$ cat src/rtl/acc_cpu_pkg.sv
// Shared definitions for the parametrised accumulator CPU: opcodes, FSM states
// and instruction-field positions expressed as functions of the address width.
package acc_cpu_pkg;

  localparam logic [2:0] OP_ADD = 3'b000;
  localparam logic [2:0] OP_SUB = 3'b001;
  localparam logic [2:0] OP_XOR = 3'b010;
  localparam logic [2:0] OP_DBL = 3'b011;
  localparam logic [2:0] OP_LDA = 3'b100;
  localparam logic [2:0] OP_STA = 3'b101;
  localparam logic [2:0] OP_CMA = 3'b110;
  localparam logic [2:0] OP_HLT = 3'b111;

  typedef enum logic [2:0] {
    S_IDLE,
    S_T0,
    S_T1,
    S_T2,
    S_T3,
    S_T4,
    S_HALT
  } state_t;

  // Instruction layout: {I, opcode[2:0], address[aw-1:0]}
  function automatic int instr_w(input int aw);
    return aw + 4;
  endfunction

  function automatic int ind_bit(input int aw);
    return aw + 3;
  endfunction

  function automatic int op_lsb(input int aw);
    return aw;
  endfunction

endpackage

$ cat src/rtl/acc_cpu_mem.sv
// Program/data memory: one write port (host or core, muxed by the caller) and
// two combinational read ports. Contents are deliberately not reset.
module acc_cpu_mem #(
  parameter int DATA_W = 8,
  parameter int ADDR_W = 4
) (
  input  logic              clk,
  input  logic              we,
  input  logic [ADDR_W-1:0] waddr,
  input  logic [DATA_W-1:0] wdata,
  input  logic [ADDR_W-1:0] raddr_a,
  output logic [DATA_W-1:0] rdata_a,
  input  logic [ADDR_W-1:0] raddr_b,
  output logic [DATA_W-1:0] rdata_b
);

  logic [DATA_W-1:0] mem [2**ADDR_W];

  always_ff @(posedge clk) begin
    if (we) begin
      mem[waddr] <= wdata;
    end
  end

  assign rdata_a = mem[raddr_a];
  assign rdata_b = mem[raddr_b];

endmodule

$ cat src/rtl/acc_cpu_param.sv
// Parametrised accumulator CPU: five-cycle fetch/decode/indirect/execute FSM
// with host load, readback, start/halt control and Z/C flags.
module acc_cpu_param
  import acc_cpu_pkg::*;
#(
  parameter int DATA_W = 8,
  parameter int ADDR_W = 4
) (
  input  logic              clk,
  input  logic              rst_n,
  input  logic              start,
  input  logic [ADDR_W-1:0] start_pc,
  input  logic [DATA_W-1:0] start_ac,
  input  logic              load_en,
  input  logic [ADDR_W-1:0] load_addr,
  input  logic [DATA_W-1:0] load_data,
  input  logic [ADDR_W-1:0] rd_addr,
  output logic [DATA_W-1:0] rd_data,
  output logic [DATA_W-1:0] ac,
  output logic [ADDR_W-1:0] pc,
  output logic              flag_z,
  output logic              flag_c,
  output logic              busy,
  output logic              halted
);

  localparam int IW  = instr_w(ADDR_W);
  localparam int IB  = ind_bit(ADDR_W);
  localparam int OPL = op_lsb(ADDR_W);

  generate
    if (DATA_W < ADDR_W + 4) begin : g_bad_params
      $error("acc_cpu_param: DATA_W must be at least ADDR_W+4");
    end
  endgenerate

  state_t            state_reg, state_next;
  logic [DATA_W-1:0] ac_reg, ac_next;
  logic [ADDR_W-1:0] pc_reg;
  logic [ADDR_W-1:0] ar_reg;
  logic [IW-1:0]     ir_reg;
  logic              z_reg, z_next;
  logic              c_reg, c_next;
  logic              halted_reg;

  logic [DATA_W-1:0] mem_q;
  logic              core_we;
  logic [DATA_W-1:0] core_wdata;
  logic              exec_we;
  logic              host_phase;
  logic              host_wr;
  logic              mem_we;
  logic [ADDR_W-1:0] mem_waddr;
  logic [DATA_W-1:0] mem_wdata;
  logic [DATA_W:0]   sum;
  logic [DATA_W:0]   diff;

  logic [2:0]        ir_op;
  logic              ir_ind;
  logic [ADDR_W-1:0] ir_addr;

  assign ir_op   = ir_reg[OPL+2:OPL];
  assign ir_ind  = ir_reg[IB];
  assign ir_addr = ir_reg[ADDR_W-1:0];

  assign host_phase = (state_reg == S_IDLE) || (state_reg == S_HALT);
  assign host_wr    = host_phase && load_en;
  assign exec_we    = (state_reg == S_T4) && core_we;

  // Host and core writes are mutually exclusive by state, so a simple mux suffices.
  assign mem_we    = host_wr || exec_we;
  assign mem_waddr = exec_we ? ar_reg : load_addr;
  assign mem_wdata = exec_we ? core_wdata : load_data;

  acc_cpu_mem #(
    .DATA_W (DATA_W),
    .ADDR_W (ADDR_W)
  ) u_mem (
    .clk     (clk),
    .we      (mem_we),
    .waddr   (mem_waddr),
    .wdata   (mem_wdata),
    .raddr_a (ar_reg),
    .rdata_a (mem_q),
    .raddr_b (rd_addr),
    .rdata_b (rd_data)
  );

  // Execute-stage datapath; results are committed only in T4.
  assign sum  = {1'b0, ac_reg} + {1'b0, mem_q};
  assign diff = {1'b0, ac_reg} - {1'b0, mem_q};

  always_comb begin
    ac_next    = ac_reg;
    z_next     = z_reg;
    c_next     = c_reg;
    core_we    = 1'b0;
    core_wdata = mem_q;
    case (ir_op)
      OP_ADD: begin
        ac_next = sum[DATA_W-1:0];
        c_next  = sum[DATA_W];
        z_next  = (sum[DATA_W-1:0] == '0);
      end
      OP_SUB: begin
        ac_next = diff[DATA_W-1:0];
        c_next  = diff[DATA_W];
        z_next  = (diff[DATA_W-1:0] == '0);
      end
      OP_XOR: begin
        ac_next = ac_reg ^ mem_q;
        z_next  = ((ac_reg ^ mem_q) == '0);
      end
      OP_DBL: begin
        core_we    = 1'b1;
        core_wdata = mem_q + mem_q;
      end
      OP_LDA: begin
        ac_next = mem_q;
        z_next  = (mem_q == '0);
      end
      OP_STA: begin
        core_we    = 1'b1;
        core_wdata = ac_reg;
      end
      OP_CMA: begin
        core_we    = 1'b1;
        core_wdata = ~mem_q;
      end
      default: begin
      end
    endcase
  end

  always_comb begin
    state_next = state_reg;
    case (state_reg)
      S_IDLE, S_HALT: if (start) state_next = S_T0;
      S_T0:           state_next = S_T1;
      S_T1:           state_next = S_T2;
      S_T2:           state_next = S_T3;
      S_T3:           state_next = S_T4;
      S_T4:           state_next = (ir_op == OP_HLT) ? S_HALT : S_T0;
      default:        state_next = S_IDLE;
    endcase
  end

  always_ff @(posedge clk or negedge rst_n) begin
    if (!rst_n) begin
      state_reg  <= S_IDLE;
      ac_reg     <= '0;
      pc_reg     <= '0;
      ar_reg     <= '0;
      ir_reg     <= '0;
      z_reg      <= 1'b0;
      c_reg      <= 1'b0;
      halted_reg <= 1'b0;
    end else begin
      state_reg <= state_next;
      case (state_reg)
        S_IDLE, S_HALT: begin
          if (start) begin
            pc_reg     <= start_pc;
            ac_reg     <= start_ac;
            halted_reg <= 1'b0;
          end
        end
        S_T0: ar_reg <= pc_reg;
        S_T1: begin
          ir_reg <= mem_q[IW-1:0];
          pc_reg <= pc_reg + ADDR_W'(1);
        end
        S_T2: ar_reg <= ir_addr;
        // Single level of indirection: pointer taken from the low address bits.
        S_T3: if (ir_ind) ar_reg <= mem_q[ADDR_W-1:0];
        S_T4: begin
          ac_reg <= ac_next;
          z_reg  <= z_next;
          c_reg  <= c_next;
          if (ir_op == OP_HLT) halted_reg <= 1'b1;
        end
        default: begin
        end
      endcase
    end
  end

  assign ac     = ac_reg;
  assign pc     = pc_reg;
  assign flag_z = z_reg;
  assign flag_c = c_reg;
  assign busy   = !host_phase;
  assign halted = halted_reg;

endmodule

$ cat config.mk
export PLATFORM = ihp-sg13g2
export DESIGN_NAME = acc_cpu_param
export DESIGN_NICKNAME = d
export VERILOG_FILES = /design/src/rtl/acc_cpu_pkg.sv /design/src/rtl/acc_cpu_mem.sv /design/src/rtl/acc_cpu_param.sv
export SDC_FILE = /design/constraint.sdc
export NUM_CORES = 1
export LEC_CHECK = 0
export ABC_AREA = 1
export BUFFER_PORTS_ARGS = -buffer_cell sg13g2_buf_2
export CAP_MARGIN = 20
export CORE_MARGIN = 24
export CORE_UTILIZATION = 45
export CTS_CLUSTER_DIAMETER = 200
export DETAILED_ROUTE_END_ITERATION = 7
export PLACE_DENSITY = 0.61
export SLEW_MARGIN = 20
export SYNTH_ARGS = -nofsm -noshare
export SYNTH_HDL_FRONTEND = slang
export SYNTH_SLANG_ARGS = --single-unit
$ cat constraint.sdc
create_clock -name clk -period 1.9 [get_ports clk]
set_input_delay 0.19 -clock clk [delete_from_list [all_inputs] [get_ports clk]]
set_output_delay 0.19 -clock clk [all_outputs]
set_load 0.02 [all_outputs]
==> results.toml, run 1 <==
[synth]
synth-simple-area-share_pct = 24.9
ys_warn_count = 1
synth_seq_area_share_pct = 42.1
yosys.area_share.xor_xnor_pct = 0.474
ys_ff_latch = 158
yosysTopAreaCellShare_pct = 42.1
yosysUniqueCellTypes = 36
synth-compound-area-share_pct = 21.7
netlist_top_cells_area = "dfrbpq_1 42%, o21ai_1 12%, nand2_1 10%"
synth_comb_area_leader = "simple AND/OR/NAND/NOR gates"
yosys.area.top_type = "dfrbpq_1"
syn-cell-area_um2 = 18400
synth_mux_area_share_pct = 0.197
syn_inst = 1330
synth.avg_cell_area_um2 = 13.8

[global_route]
grt_pass1_vias = 10099
use_metal4_pct = 0.0763
track_usage_pct = 9.41
grt_remaining_overflow = 0
grt-busiest-layer = "Metal2"
grt_pass1_wl_um = 68300
grt_max_degree = 17
use_metal2_pct = 22.5
antenna_found_initial = 0
grt_util_metal3_pct = 15.8

[pwr]
clkPwrFrac_pct = 20.6
p_comb_share_pct = 40.2
p_leak_nw = 1190
internal_power_mw = 11.6
peakVddDrop_uv = 15600
pwr-share-seq_pct = 39.1
p_sw_share_pct = 34.6
p_switching_mw = 6.13
p_total_mw = 17.7
power-per-cell-area_nw_per_um2 = 782

[clock_tree]
clkTransAtPathRegs_ns = 0.03
cts_root_buffer = "buf_8"
cts_buffers = 49
numClockSinks = 158
clk_latency_ns = 0.37
cts_tree = "done"
clockBufferDepth = 3
htreeDepth = 5

[run_status]
violations = "fanout limit, setup timing"
status = "finished with violations"

[sta]
worst-slew-pin-transition_ns = 0.353
drv_fanout = 1
whs_ns = 0.0315
setup_viol = 1
clock_skew_ns = 0.00947
fin_crit_sh_pct = 100
rsz0062_at_grt = "yes"
max_slew_margin_pct = 85.9
finalHoldViolations = 0
final.min_clock_period_ns = 1.91
setup_slack_ns = -0.00548
slew_viol_final = 0
fmax_mhz = 525

[route]
drt-pass1-iter-count = 5
drtIter0Drc = 674
drt_wl_total_um = 45100
drc_errors = 0
antenna_left = 0
viasPerCell = 6.01
wl_per_cell_um = 26.5
vias = 10248

[setup_path]
cp_cell_sequence = "buf_8, buf_16, nor2_2, nand3b_1, nand3_1, nand3_1, buf_4, nand3_1, a21oi_2, nand2_2, nand3_1, nand2_2, nand2_2, nand2_2, nand2_2, nand2_2, nand2_2, nand2_1, nand2_2, nand3_1, nand2_2, nand2_2, nand2_2"
cpMostUsedCell = "nand2_2"
crit_buf_inv = 3
max_stage_delay_ns = 0.18
end_kind = "flop"
path_class = "reg2reg"
rrSetupSlack_ns = -0.005
required_ns = 2.15
cpMaxStageDelayCell = "dfrbpq_1"
start_kind = "flop"
crit_fanout = 8
critPathArrivalTime_ns = 2.16
cpLargestDelayFamily = "simple AND/OR/NAND/NOR gates"

[placed_design]
dp_hpwl_um = 35200
dpl_cell_area_um2 = 20400
preCtsSetupSlack_ns = -0.0161
portBuffers = 55
gp_congestion = 0.478

[floorplan]
core_area_um2 = 39700
die_h_um = 250
fp.dieW_um = 250
ioPinCount = 56
row_count = 52
taps = 0
die_area_um2 = 62600
start_util_pct = 46.3

[cells_and_area]
drive_gt1_share_pct = 17.4
final_cell_area_um2 = 22600
syn_to_final_growth_pct = 23.0
largest_reg_flops = 128
utilization_pct = 57.0
antenna_cells = 0
nNetsFinal = 1737

[worst_hold_path]
hold_class = "in2reg"

[flow_run]
drv_cap = 0
cells in the final DEF, fill, tap and decap left out, types with 57 or more instances in the layout:
| master | instances |
|---|---|
| buf_1 | 152 |
| buf_8 | 63 |
| nand2_1 | 250 |
| nand2_2 | 57 |
| dfrbpq_1 | 157 |
| tiehi | 128 |
| inv_1 | 103 |
| a21oi_1 | 121 |
| buf_2 | 81 |
| nand3_1 | 109 |
| o21ai_1 | 250 |
power by group through the flow:
stage | registers, mW | logic [mW] | clock network, mW
2_1_floorplan | 6.75 | 4.65 | 0
3_3_place_gp | 6.95 | 6.34 | 0
3_5_place_dp | 6.95 | 6.43 | 0
4_1_cts | 6.92 | 6.50 | 3.69
5_1_grt | 7.02 | 7.81 | 3.84
6_report | 6.92 | 7.12 | 3.65
path summary, 6_finish.rpt:
kind	from	to	cells past startpoint
max in group asynchronous	rst_n	ac[5]	3
worst min-delay path	start_ac[0]	ac[0]	3
min in group asynchronous	rst_n	ir_reg[0]	1
worst max-delay path	ar_reg[2]	ac[7]	23
worst max register to register	ar_reg[2]	ac[7]	23
worst min register to register	u_mem.mem[4][5]	u_mem.mem[4][5]	2
layer usage:
metal / routed length (um) / share of wire, % / up-vias
Metal1: - / - / 5230
Metal2: 23000 / 51 / 4746
Metal3: 20500 / 45 / 263
Metal4: 1520 / 3.4 / 9
Metal5: 111 / 0.25 / -
area by class of cell:
class	count	area, um2
Timing Repair Buffer	284	2980
Tie cell	128	929
Clock inverter	2	10.9
Multi-Input combinational cell	967	8760
Clock buffer	49	1500
Sequential cell	158	7740
Fill cell	2272	17100
Inverter	117	702
cells in the mapped netlist (all sizes together):
library cell and number:
a21o 5, a21oi 138, a221oi 11, a22oi 18, and2 1, buf 87, dfrbpq 158, inv 117
mux2 2, nand2 307, nand2b 22, nand3 109, nand3b 9, nand4 4, nor2 52, nor2b 6
nor3 24, nor4 3, o21ai 250, tiehi 1, xnor2 5, xor2 1
cells by family after synthesis:
family,Yosys count
flip-flops,158
XOR/XNOR,6
AND/OR/NAND/NOR,537
multiplexers,2
buffers and inverters,204
AO/OA/AOI/OAI,422
other,1
worst register-to-register path: cells and delay by family, from the launching register on:
family,cells,stage delay (ns)
and+or+nand+nor,19,1.19
buffers and inverters,3,0.30
DFF,1,0.18
AOI/OAI and AO/OA,1,0.11
stage by stage:
stage / cells / TNS [ns]
after detailed placement: 1617 / -0.0300
after global placement: 1617 / 0
after floorplan: 1457 / 0
after CTS: 1673 / 0
final: 1705 / -0.00548
after global routing: 1705 / -1.02
timing repair:
action | in CTS | in global routing
endpoints found under the hold margin | 3 | 0
hold buffers | 3 | 0
setup buffers | 2 | 32
setup endpoints to repair | 2 | 93
pin swaps | 1 | 28
resized for setup | 0 | 52
Power figures use the tool's default switching activity.
==> run 2, diff against run 1 <==
--- a/config.mk
+++ b/config.mk
@@ -8,11 +8,11 @@
 export ABC_AREA = 1
 export BUFFER_PORTS_ARGS = -buffer_cell sg13g2_buf_2
 export CAP_MARGIN = 20
-export CORE_MARGIN = 24
-export CORE_UTILIZATION = 45
+export CORE_MARGIN = 22
+export CORE_UTILIZATION = 60
 export CTS_CLUSTER_DIAMETER = 200
 export DETAILED_ROUTE_END_ITERATION = 7
-export PLACE_DENSITY = 0.61
+export PLACE_DENSITY = 0.78
 export SLEW_MARGIN = 20
 export SYNTH_ARGS = -nofsm -noshare
 export SYNTH_HDL_FRONTEND = slang
==> run 2 against run 1 <==
The flow still finishes with violations (fanout limit, setup timing). Clock-buffer cell count unchanged. Global-route usage increased by 2.4 points. Via count is 4.2% higher. First-iteration DRC count increased by 5.8%.
==> results.toml, run 2 (same netlist as run 1, synthesis figures left out) <==
[route]
drt-pass1-iter-count = 5
dr_wl_metal3_um = 18000
vias = 10677
drt_wl_total_um = 43000
antenna_left = 0
drt-metal2-wl_um = 21200
drtIter0Drc = 713
drc_errors = 0
viasPerCell = 6.30
wl_metal4_um = 3760
wl_per_cell_um = 25.4

[placed_design]
dp_hpwl_um = 33000
preCtsSetupSlack_ns = -0.0249
gp_congestion = 0.537
portBuffers = 55
dpl_cell_area_um2 = 20300

[setup_path]
end_kind = "flop"
rrSetupSlack_ns = -0.04
start_kind = "flop"
crit_fanout = 7
required_ns = 2.15
critPathArrivalTime_ns = 2.19
path_class = "reg2reg"

[sta]
worst-slew-pin-transition_ns = 0.464
setup_slack_ns = -0.0417
slew_viol_final = 0
drv_fanout = 1
setup_viol = 2
fin_tns_setup_ns = -0.0572
whs_ns = 0.0164
finalHoldViolations = 0
fin_crit_sh_pct = 102
max_slew_margin_pct = 81.5
fmax_mhz = 515
clock_skew_ns = 0.0210
final.min_clock_period_ns = 1.94
rsz0062_at_grt = "yes"

[global_route]
grt_pass1_wl_um = 65800
antenna_found_initial = 0
grt_pass1_vias = 10020
grt_max_degree = 17
grt_remaining_overflow = 0
track_usage_pct = 11.8

[pwr]
peakVddDrop_uv = 14100
p_total_mw = 17.4
p_leak_nw = 638
power-per-cell-area_nw_per_um2 = 777

[cells_and_area]
nNetsFinal = 1728
largest_reg_flops = 128
final_cell_area_um2 = 22400
antenna_cells = 0
most-common-layout-cells = "250 x o21ai_1, 250 x nand2_1, 153 x dfrbpq_1, 148 x buf_1, 128 x tiehi"
syn_to_final_growth_pct = 21.5
drive_gt1_share_pct = 17.3

[floorplan]
core_area_um2 = 30400
fp.dieW_um = 219
ioPinCount = 56
die_h_um = 219
row_count = 46
start_util_pct = 60.5
die_area_um2 = 48000
taps = 0

[clock_tree]
cts_buffers = 49
htreeDepth = 5
cts_tree = "done"
cts_root_buffer = "buf_8"
clk_latency_ns = 0.39
clkTransAtPathRegs_ns = 0.03
numClockSinks = 158
clockBufferDepth = 3

[run_status]
status = "finished with violations"
violations = "fanout limit, setup timing"

[flow_run]
drv_cap = 0

[worst_hold_path]
hold_class = "in2reg"
[run 2: cell count changes in the layout (fill, tap and decap cells not counted), moves of 2 or more]
| cell | delta |
|---|---|
| a21oi_1 | +3 |
| a21oi_2 | -3 |
| buf_1 | -4 |
| buf_16 | -3 |
| buf_2 | +4 |
| buf_8 | -5 |
| dfrbpq_1 | -4 |
| dfrbpq_2 | +4 |
| nor2_1 | -2 |
| nor2_2 | +2 |
[run 2: final timing paths]
kind | from | to | depth (start not counted)
worst max-delay path | ar_reg[2] | ac[6] | 21
worst min-delay path | start_pc[1] | pc[1] | 3
max in group asynchronous | rst_n | state_reg[2] | 4
min in group asynchronous | rst_n | ir_reg[4] | 2
worst min register to register | u_mem.mem[8][5] | u_mem.mem[8][5] | 2
worst max register to register | ar_reg[2] | ac[6] | 21
[run 2: what timing repair did]
item / in CTS / in global routing
pin swaps: 2 / 21
setup buffers: 5 / 25
gates resized for setup: 5 / 46
hold endpoints to repair: 1 / 2
hold buffers: 1 / 2
setup endpoints to repair: 16 / 109
[run 2: layer usage]
| metal | vias up | part of all wire [%] | GRT usage, % |
|---|---|---|---|
| Metal2 | 4865 | 49 | 30.0 |
| Metal4 | 12 | 8.7 | 0.723 |
| Metal5 | - | 0.17 | 0 |
| Metal3 | 591 | 42 | 17.8 |
| Metal1 | 5209 | - | - |
[run 2: per-stage QoR]
step / std cells / util, %
after detailed placement: 1613 / 66.9
after global placement: 1613 / 66.9
after CTS: 1670 / 72.1
final: 1696 / 73.6
after floorplan: 1457 / -
after global routing: 1696 / 73.6
[run 2: power by group]
part	switching [mW]	internal, mW	total [mW]
Clock	1.13	2.50	3.63
Sequential	0.688	6.26	6.95
Combinational	4.20	2.59	6.79
[run 2: worst max-delay path, cell delays in order (launching register included)]
cell and delay (ns):
dfrbpq_2 0.20, buf_8 0.09, buf_8 0.08, nor2_2 0.05
nand3b_1 0.09, nand3_1 0.08, nand3_1 0.06, buf_4 0.11
nand3_1 0.11, a21oi_2 0.13, nand2_2 0.07, nand3_1 0.07
nand2_2 0.08, nand2_2 0.04, nand2_2 0.06, nand2_2 0.04
nand2_2 0.06, xnor2_1 0.13, nand2_1 0.09, nand3_1 0.06
nand2b_2 0.06, o21ai_1 0.04
[run 2: area by class of cell]
type | instances | area [um2]
fillers | 1481 | 8030
multi-input cells | 967 | 8740
repair buffers | 275 | 2720
clock inverters | 2 | 10.9
clock buffers | 49 | 1500
inverters | 117 | 702
flip-flops and latches | 158 | 7750
tie cells | 128 | 929
==> run 3, diff against run 2 <==
--- a/config.mk
+++ b/config.mk
@@ -5,7 +5,6 @@
 export SDC_FILE = /design/constraint.sdc
 export NUM_CORES = 1
 export LEC_CHECK = 0
-export ABC_AREA = 1
 export BUFFER_PORTS_ARGS = -buffer_cell sg13g2_buf_2
 export CAP_MARGIN = 20
 export CORE_MARGIN = 22
==> run 3 against run 2 <==
The flow still finishes with violations (fanout limit, setup timing). Synthesized cell count shrank 31%. Synthesized area rose by 1.4%. Hold slack better by 0.0055 ns. Final cell count fell by 22%. Clock skew down 0.011 ns. Core utilization increased by 2.3 points. Sequential share of layout area fell by 1.3 points. Worst setup slack worse by 0.28 ns. Critical endpoint unchanged.
==> results.toml, run 3 <==
[sta]
whs_ns = 0.0219
drv_fanout = 1
worst-slew-pin-transition_ns = 0.283
setup_slack_ns = -0.326
max_slew_margin_pct = 88.7
fmax_mhz = 449
setup_viol = 45
clock_skew_ns = 0.0103
finalHoldViolations = 0
rsz0062_at_grt = "yes"
fin_crit_sh_pct = 117
slew_viol_final = 0
final.min_clock_period_ns = 2.23

[placed_design]
dp_hpwl_um = 30400
portBuffers = 55
gp_congestion = 0.487
preCtsSetupSlack_ns = -0.215

[route]
drt-pass1-iter-count = 5
viasPerCell = 6.79
drtIter0Drc = 699
vias = 8930
drt_wl_total_um = 43700
dr_wl_metal3_um = 16900
wl_metal4_um = 3290
antenna_left = 0
drc_errors = 0
wl_per_cell_um = 33.2
drt-metal2-wl_um = 23500

[floorplan]
die_area_um2 = 48500
taps = 0
die_h_um = 220
core_area_um2 = 30600
fp.dieW_um = 220
row_count = 46
ioPinCount = 56
start_util_pct = 60.9

[synth]
synth_comb_area_leader = "multiplexers"
synth_common_cells = "158 x dfrbpq_1, 144 x mux2_1, 72 x mux4_1"
synth-simple-area-share_pct = 11.3
synth_seq_area_share_pct = 41.5
synth_flop_cell = "dfrbpq_1"
synth.avg_cell_area_um2 = 20.4
yosys.area_share.xor_xnor_pct = 1.40
synth_mux_area_share_pct = 29.9
netlist_top_cells_area = "dfrbpq_1 42%, mux4_1 15%, mux2_1 14%"
yosysTopAreaCellShare_pct = 41.5
yosys.area.top_type = "dfrbpq_1"
ys_warn_count = 1
syn-cell-area_um2 = 18600
ys_ff_latch = 158
synth.most_common_cell = "dfrbpq_1"
yosysUniqueCellTypes = 42
synth-compound-area-share_pct = 8.32
syn_inst = 913

[clock_tree]
htreeDepth = 5
numClockSinks = 158
cts_tree = "done"
clkTransAtPathRegs_ns = 0.03
clk_latency_ns = 0.37
clockBufferDepth = 3
cts_root_buffer = "buf_8"
cts_buffers = 49

[setup_path]
timing.rr.start = "ar_reg[2]"
critPathArrivalTime_ns = 2.47
end_kind = "flop"
timing.rr.end = "ac[6]"
rrSetupSlack_ns = -0.33
path_class = "reg2reg"
crit_fanout = 7
required_ns = 2.14
start_kind = "flop"
r2r_cells = 14

[cells_and_area]
layout_commonest_cell = "buf_1"
largest_reg_flops = 128
antenna_cells = 0
syn_to_final_growth_pct = 24.6
most-common-layout-cells = "172 x buf_1, 156 x dfrbpq_1, 144 x mux2_1, 128 x tiehi, 108 x buf_2"
nNetsFinal = 1347
drive_gt1_share_pct = 18.8

[pwr]
p_leak_nw = 651
power-per-cell-area_nw_per_um2 = 365
peakVddDrop_uv = 6420

[global_route]
use_metal4_pct = 1.06
grt-busiest-layer = "Metal2"
antenna_found_initial = 0
grt_util_metal3_pct = 16.5
use_metal2_pct = 29.8
grt_remaining_overflow = 0
track_usage_pct = 11.4
grt_pass1_vias = 8766
grt_max_degree = 17
grt_pass1_wl_um = 63400

[run_status]
violations = "fanout limit, setup timing"
status = "finished with violations"

[flow_run]
drv_cap = 0

[worst_hold_path]
min_path_cells = 3
hold_path_startpoint = "start_pc[0]"
whs_endpoint = "pc[0]"
hold_class = "in2reg"
-- run 3: worst max path at each step --
stage / from / slack [ns] / endpoint / depth (start not counted)
floorplan: ar_reg[0] / -0.09 / flag_z / 14
global placement: ar_reg[0] / -0.18 / ac[5] / 12
detailed placement: ar_reg[2] / -0.22 / flag_c / 15
CTS: ar_reg[0] / -0.20 / flag_z / 14
global route: ar_reg[2] / -0.44 / ac[6] / 14
finish: ar_reg[2] / -0.33 / ac[6] / 14
-- run 3: critical path, cell delays in order (launching register included) --
cell      delay (ns)
dfrbpq_2        0.24
buf_1           0.11
mux2_2          0.19
mux4_1          0.22
mux2_2          0.17
a221oi_1        0.15
nand3b_1        0.14
a221oi_1        0.08
buf_2           0.12
or3_2           0.20
buf_1           0.09
a21oi_2         0.12
and3_1          0.14
nor4_2          0.04
o21ai_1         0.08
-- run 3: timing repair --
item	in CTS	in global routing
setup buffers	12	20
hold buffers	1	0
pin swaps	20	40
setup endpoints to repair	71	136
resized for setup	15	62
cloned	0	0
endpoints found under the hold margin	1	0
-- run 3: through the flow --
stage | TNS [ns] | power (mW) | util, % | cells | cell area, um2
floorplan | -0.275 | 4.70 | - | 1040 | 19600
global placement | -5.84 | 4.78 | 68.5 | 1232 | 21000
detailed placement | -7.25 | 4.78 | 68.5 | 1232 | 21000
CTS | -5.10 | 8.41 | 74.3 | 1297 | 22700
global route | -12.48 | 8.61 | 75.8 | 1316 | 23200
finish | -2.99 | 8.47 | 75.8 | 1316 | 23200
-- run 3: layer usage --
| layer | vias up | share of wire (%) |
|---|---|---|
| Metal5 | - | 0.048 |
| Metal4 | 6 | 7.5 |
| Metal3 | 466 | 39 |
| Metal2 | 4220 | 54 |
| Metal1 | 4238 | - |
-- run 3: area by class of cell --
type / count / area, um2
Tie cell: 128 / 929
Fill cell: 1215 / 7400
Clock inverter: 2 / 10.9
Multi-Input combinational cell: 634 / 9590
Inverter: 19 / 116
Timing Repair Buffer: 325 / 3330
Clock buffer: 50 / 1510
Sequential cell: 158 / 7740
-- run 3: cells by family after synthesis --
kind of cell | Yosys count
simple gates | 240
mux | 227
flops | 158
compound gates | 149
buf+inv | 120
xor+xnor | 18
other cells | 1
-- run 3: where the power goes --
group / switching (mW) / total, mW / internal (mW)
Combinational: 0.134 / 0.292 / 0.157
Sequential: 0 / 4.49 / 4.49
Clock: 1.18 / 3.69 / 2.50
